File: config.mk
export PLATFORM = ihp-sg13g2
export DESIGN_NAME = parking_slot_tracker
export DESIGN_NICKNAME = d
export VERILOG_FILES = /design/src/rtl/parking_slot_tracker.sv
export SDC_FILE = /design/constraint.sdc
export NUM_CORES = 1
export LEC_CHECK = 0
export ABC_AREA = 1
export BUFFER_PORTS_ARGS = -buffer_cell sg13g2_buf_2
export CAP_MARGIN = 20
export CORE_MARGIN = 22
export CORE_UTILIZATION = 56
export DETAILED_ROUTE_END_ITERATION = 7
export GPL_TIMING_DRIVEN = 1
export HOLD_SLACK_MARGIN = 0.12
export PLACE_DENSITY = 0.89
export SKIP_LAST_GASP = 1
export SYNTH_ARGS = -nofsm -noshare
export SYNTH_HDL_FRONTEND = slang
export SYNTH_SLANG_ARGS = --single-unit
File: constraint.sdc
create_clock -name clk -period 1.2 [get_ports clk]
set_clock_uncertainty 0.05 [all_clocks]
set_input_delay 0.36 -clock clk [delete_from_list [all_inputs] [get_ports clk]]
set_output_delay 0.36 -clock clk [all_outputs]
set_load 0.005 [all_outputs]
File: src/rtl/parking_slot_tracker.sv
// Eight-slot parking tracker: allocates the lowest free slot to each entering car and drives the entry gate.
// Optional macro PARKING_EXIT_CHECK_EN adds a sticky err flag for exits to slots that are already free.
module parking_slot_tracker #(
    parameter int GATE_CYCLES = 4
) (
    input  logic       clk,
    input  logic       rst,
    input  logic       enter_req,
    input  logic       exit_valid,
    input  logic [2:0] exit_slot,
    output logic [7:0] capacity,
    output logic [2:0] assigned_slot,
    output logic       enter_ack,
    output logic       gate_open,
    output logic       full,
    output logic       err
);

    typedef enum logic [1:0] {
        IDLE,
        ASSIGN,
        GATE,
        WAIT_CLEAR
    } state_t;

    localparam logic [7:0] GATE_LOAD = 8'(GATE_CYCLES);

    state_t     state;
    logic [7:0] gate_cnt;
    logic [2:0] pick_slot;
    logic [7:0] exit_mask;
    logic [7:0] pick_mask;
    logic [7:0] cap_next;

    function automatic logic [2:0] lowest_free(input logic [7:0] map);
        logic [2:0] idx;
        idx = 3'd0;
        for (int i = 7; i >= 0; i--) begin
            if (map[i]) idx = 3'(i);
        end
        return idx;
    endfunction

    // Exit sets its bit first, then the ASSIGN clear wins; a colliding exit can only target a free slot.
    always_comb begin
        pick_slot = lowest_free(capacity);
        exit_mask = exit_valid ? (8'd1 << exit_slot) : 8'd0;
        pick_mask = (state == ASSIGN) ? (8'd1 << pick_slot) : 8'd0;
        cap_next  = (capacity | exit_mask) & ~pick_mask;
    end

    assign full = (capacity == 8'h00);

    always_ff @(posedge clk) begin
        if (rst) begin
            state         <= IDLE;
            capacity      <= 8'hFF;
            assigned_slot <= 3'd0;
            enter_ack     <= 1'b0;
            gate_open     <= 1'b0;
            gate_cnt      <= 8'd0;
        end else begin
            capacity  <= cap_next;
            enter_ack <= 1'b0;
            case (state)
                IDLE: begin
                    if (enter_req && (capacity != 8'h00)) state <= ASSIGN;
                end
                ASSIGN: begin
                    assigned_slot <= pick_slot;
                    enter_ack     <= 1'b1;
                    gate_cnt      <= GATE_LOAD;
                    gate_open     <= 1'b1;
                    state         <= GATE;
                end
                GATE: begin
                    if (gate_cnt <= 8'd1) begin
                        gate_open <= 1'b0;
                        gate_cnt  <= 8'd0;
                        state     <= WAIT_CLEAR;
                    end else begin
                        gate_cnt <= gate_cnt - 8'd1;
                    end
                end
                WAIT_CLEAR: begin
                    if (!enter_req) state <= IDLE;
                end
                default: state <= IDLE;
            endcase
        end
    end

`ifdef PARKING_EXIT_CHECK_EN
    always_ff @(posedge clk) begin
        if (rst) begin
            err <= 1'b0;
        end else if (exit_valid && capacity[exit_slot]) begin
            err <= 1'b1;
        end
    end
`else
    assign err = 1'b0;
`endif

endmodule

==> run summary <==
initial antenna violation count - 0
DR top layer - Metal4
share of layout cells above drive strength 1 - 0.228
worst r2r src - capacity[4]$_SDFF_PP1_
via count - 1,151
Arrival @ worst endpoint - 790 ps
WS Path Type - flip-flop to output port
number of synthesized register bits - 23
unrepaired setup endpoints after global routing - yes
CTS Sinks - 23
syn avg cell area - 14.3 um2
per-cell routed wire length - 19.2 um
clk buf depth - 2
Hold Violations, Final - 0
first-pass GRT wire length - 6690 um
Root Buffer Master - buf_2
antenna viol nets, final - 0
hold path start - rst
peak supply drop - 7.22 mV
Cells after Synth - 160
DR vias/cell - 5.35
Final Cycle Share - 1.00
drt first pass iters - 4
Initial Util - 0.593
num ports - 22
Syn Std Cell Area - 2290 um2
vias in the first global route - 1,102
H-tree levels - 2
r2r endpoint - capacity[1]$_SDFF_PP1_
routability cong. - 0.488
Rel. slew slack - 0.922
Initial DRC Count - 96
Metal3 wire length - 1840 um
Crit path largest cell delay - 210 ps
Congestion Overflow GR - 0
WHS Path Cells - 2
final max-slew violation count - 0
CTS tree - done
max_cap viols - 0
GRT Util Overall - 0.0538
final WL - 4130 um
Num CTS Buffers - 5
# Taps - 0
sequential fraction of the synthesis area - 0.492
Setup-failing EPs final - 1
Die W - 108 um
Clk pin slew, worst setup/hold paths - 80 ps
Leak - 81.3 nW
hold endpoint - enter_ack$_SDFF_PP0_
crit path max fanout - 2
CP top delay family - simple AND/OR/NAND/NOR gates
Inserted Diodes - 0
Clock Latency Late Sink - 210 ps
slowest CP cell - dfrbpq_1
die area - 11,600 um2
Most Frequent Cell on Critical Path - nor2b_2
length of routed Metal4 wiring - 99 um
Residual DRC - 0
status - finished with violations
Worst EP required - 790 ps
Final WS setup - -2.91 ps
startpoint types - flip-flop
Placement Setup Slack - 143 ps
Row Count - 16
reg-to-reg slack, setup - 80 ps
I/O Buffers - 20
core area - 3860 um2
DIE HEIGHT - 108 um
power density over the cells - 615 nW/um2
minimum clock period - 1200 ps
Detail Placement HPWL - 3250 um
unique cell type count in the Yosys netlist - 27
fin nets - 223
CP Depth - 4
synth-to-layout area growth - 20.4%
largest net degree at the start of global routing - 9
Setup TNS Final - -2.91 ps
Metal2 WL - 2190 um
critical-path cell list - nor2_2, nor2b_2, nor2b_2, buf_2
Worst Reg-to-Reg Cells - 9
# fillers - 198
CP Launch Point - capacity[2]$_SDFF_PP1_
max-fanout violation count - 0
Worst Tran Pin Value - 196 ps
CTS Hold Bufs - 0
failing checks - negative setup slack
Worst setup EP type - output port
Peak Freq - 831 MHz
WP buf/inv - 1
Hold WC Path Type - input port to flip-flop
Ys Warns - 1
[layout make-up]
type                            count  area [um2]  share of cell area
Clock buffer                        5        45.4              0.0165
Timing Repair Buffer               30         254              0.0922
Sequential cell                    23        1130               0.410
Inverter                           21         132              0.0481
Tie cell                           24         174              0.0632
Multi-Input combinational cell    111        1010               0.368
Clock inverter                      1        5.44             0.00198
[worst max path at each step]
stage                                     endpoint
after floorplan           gate_cnt[6]$_SDFFE_PP0P_
after global placement                        full
after detailed placement                      full
after CTS                                     full
after global routing                          full
final                                         full
[sequential cells by signal (all words and copies together), names as in the netlist]
register / flops
assigned_slot: 3
capacity: 8
enter_ack: 1
gate_cnt: 8
gate_open: 1
state: 2
[metal layers]
layer,vias up,track usage
Metal1,613,-
Metal2,510,0.142
Metal3,28,0.0809
Metal4,0,0
Metal5,-,0
[cell families (layout without fill, tap and decap cells)]
group,Yosys count,after routing,share of synthesized area
AO/OA/AOI/OAI,35,35,0.144
XOR/XNOR,3,3,0.0190
flip-flops,23,23,0.492
AND/OR/NAND/NOR,73,73,0.272
buffers and inverters,24,57,0.0666
other,2,24,0.00634
[cells in the mapped netlist]
| library cell | number | area, um2 |
|---|---|---|
| a21o_1 | 1 | 12.7 |
| a21oi_1 | 14 | 127 |
| a21oi_2 | 1 | 14.5 |
| a22oi_1 | 1 | 10.8 |
| and2_1 | 1 | 9.07 |
| buf_1 | 3 | 21.8 |
| dfrbpq_1 | 23 | 1130 |
| inv_1 | 16 | 87.1 |
| inv_2 | 3 | 21.8 |
| inv_4 | 2 | 21.8 |
| nand2_1 | 40 | 290 |
| nand2b_1 | 2 | 18.1 |
| nand2b_2 | 1 | 14.5 |
| nand3_1 | 6 | 54.4 |
| nand3b_1 | 2 | 25.4 |
| nand4_1 | 2 | 21.8 |
| nor2_1 | 6 | 43.5 |
| nor2_2 | 8 | 87.1 |
| nor2b_1 | 2 | 18.1 |
| nor3_1 | 1 | 9.07 |
| nor4_2 | 1 | 21.8 |
| o21ai_1 | 18 | 163 |
| or2_1 | 1 | 9.07 |
| tiehi | 1 | 7.26 |
| tielo | 1 | 7.26 |
| xnor2_1 | 2 | 29.0 |
| xor2_1 | 1 | 14.5 |
[power breakdown]
part / internal (W) / total, W / switching (W)
sequential: 0.00109 / 0.00113 / 0.0000353
combinational: 0.000123 / 0.000320 / 0.000197
clock: 0.0000861 / 0.000247 / 0.000161
total: 0.00130 / 0.00169 / 0.000393
[cell usage in the layout (no fill, tap or decap), types with 2 or more instances in the layout]
cell,Yosys,routed
a21oi_1,14,14
buf_1,3,10
buf_2,0,25
dfrbpq_1,23,21
dfrbpq_2,0,2
inv_1,16,16
inv_2,3,4
inv_4,2,2
nand2_1,40,38
nand2_2,0,2
nand2b_1,2,2
nand3_1,6,6
nand3b_1,2,2
nand4_1,2,2
nor2_1,6,5
nor2_2,8,9
nor2b_2,0,2
o21ai_1,18,18
tiehi,1,23
xnor2_1,2,2
[worst register-to-register path: stages, from the launching register on]
cell	delay, ps
dfrbpq_2	210
nor2_2	70
nand3_1	130
buf_1	100
nand2_1	50
inv_1	40
nor2_2	90
nand4_1	140
nand2_1	70
nand2_1	50
[what timing repair did]
item | CTS | global route
setup buffers | 4 | 2
pin swaps | 0 | 2
resized for setup | 6 | 2
endpoints found under the hold margin | 0 | 0
endpoints found under the setup margin | 1 | 3
[stage by stage]
| step | hold WS [ps] | total power, W | cell area [um2] | std cells | util |
|---|---|---|---|---|---|
| after global placement | 240 | 0.00144 | 2640 | 203 | 0.683 |
| after CTS | 237 | 0.00169 | 2730 | 213 | 0.708 |
| after global routing | 227 | 0.00177 | 2750 | 215 | 0.713 |
| after floorplan | 225 | 0.00136 | 2450 | 182 | - |
| final | 242 | 0.00169 | 2750 | 215 | 0.713 |
| after detailed placement | 254 | 0.00145 | 2640 | 203 | 0.683 |
(Power assumes the default switching activity.)
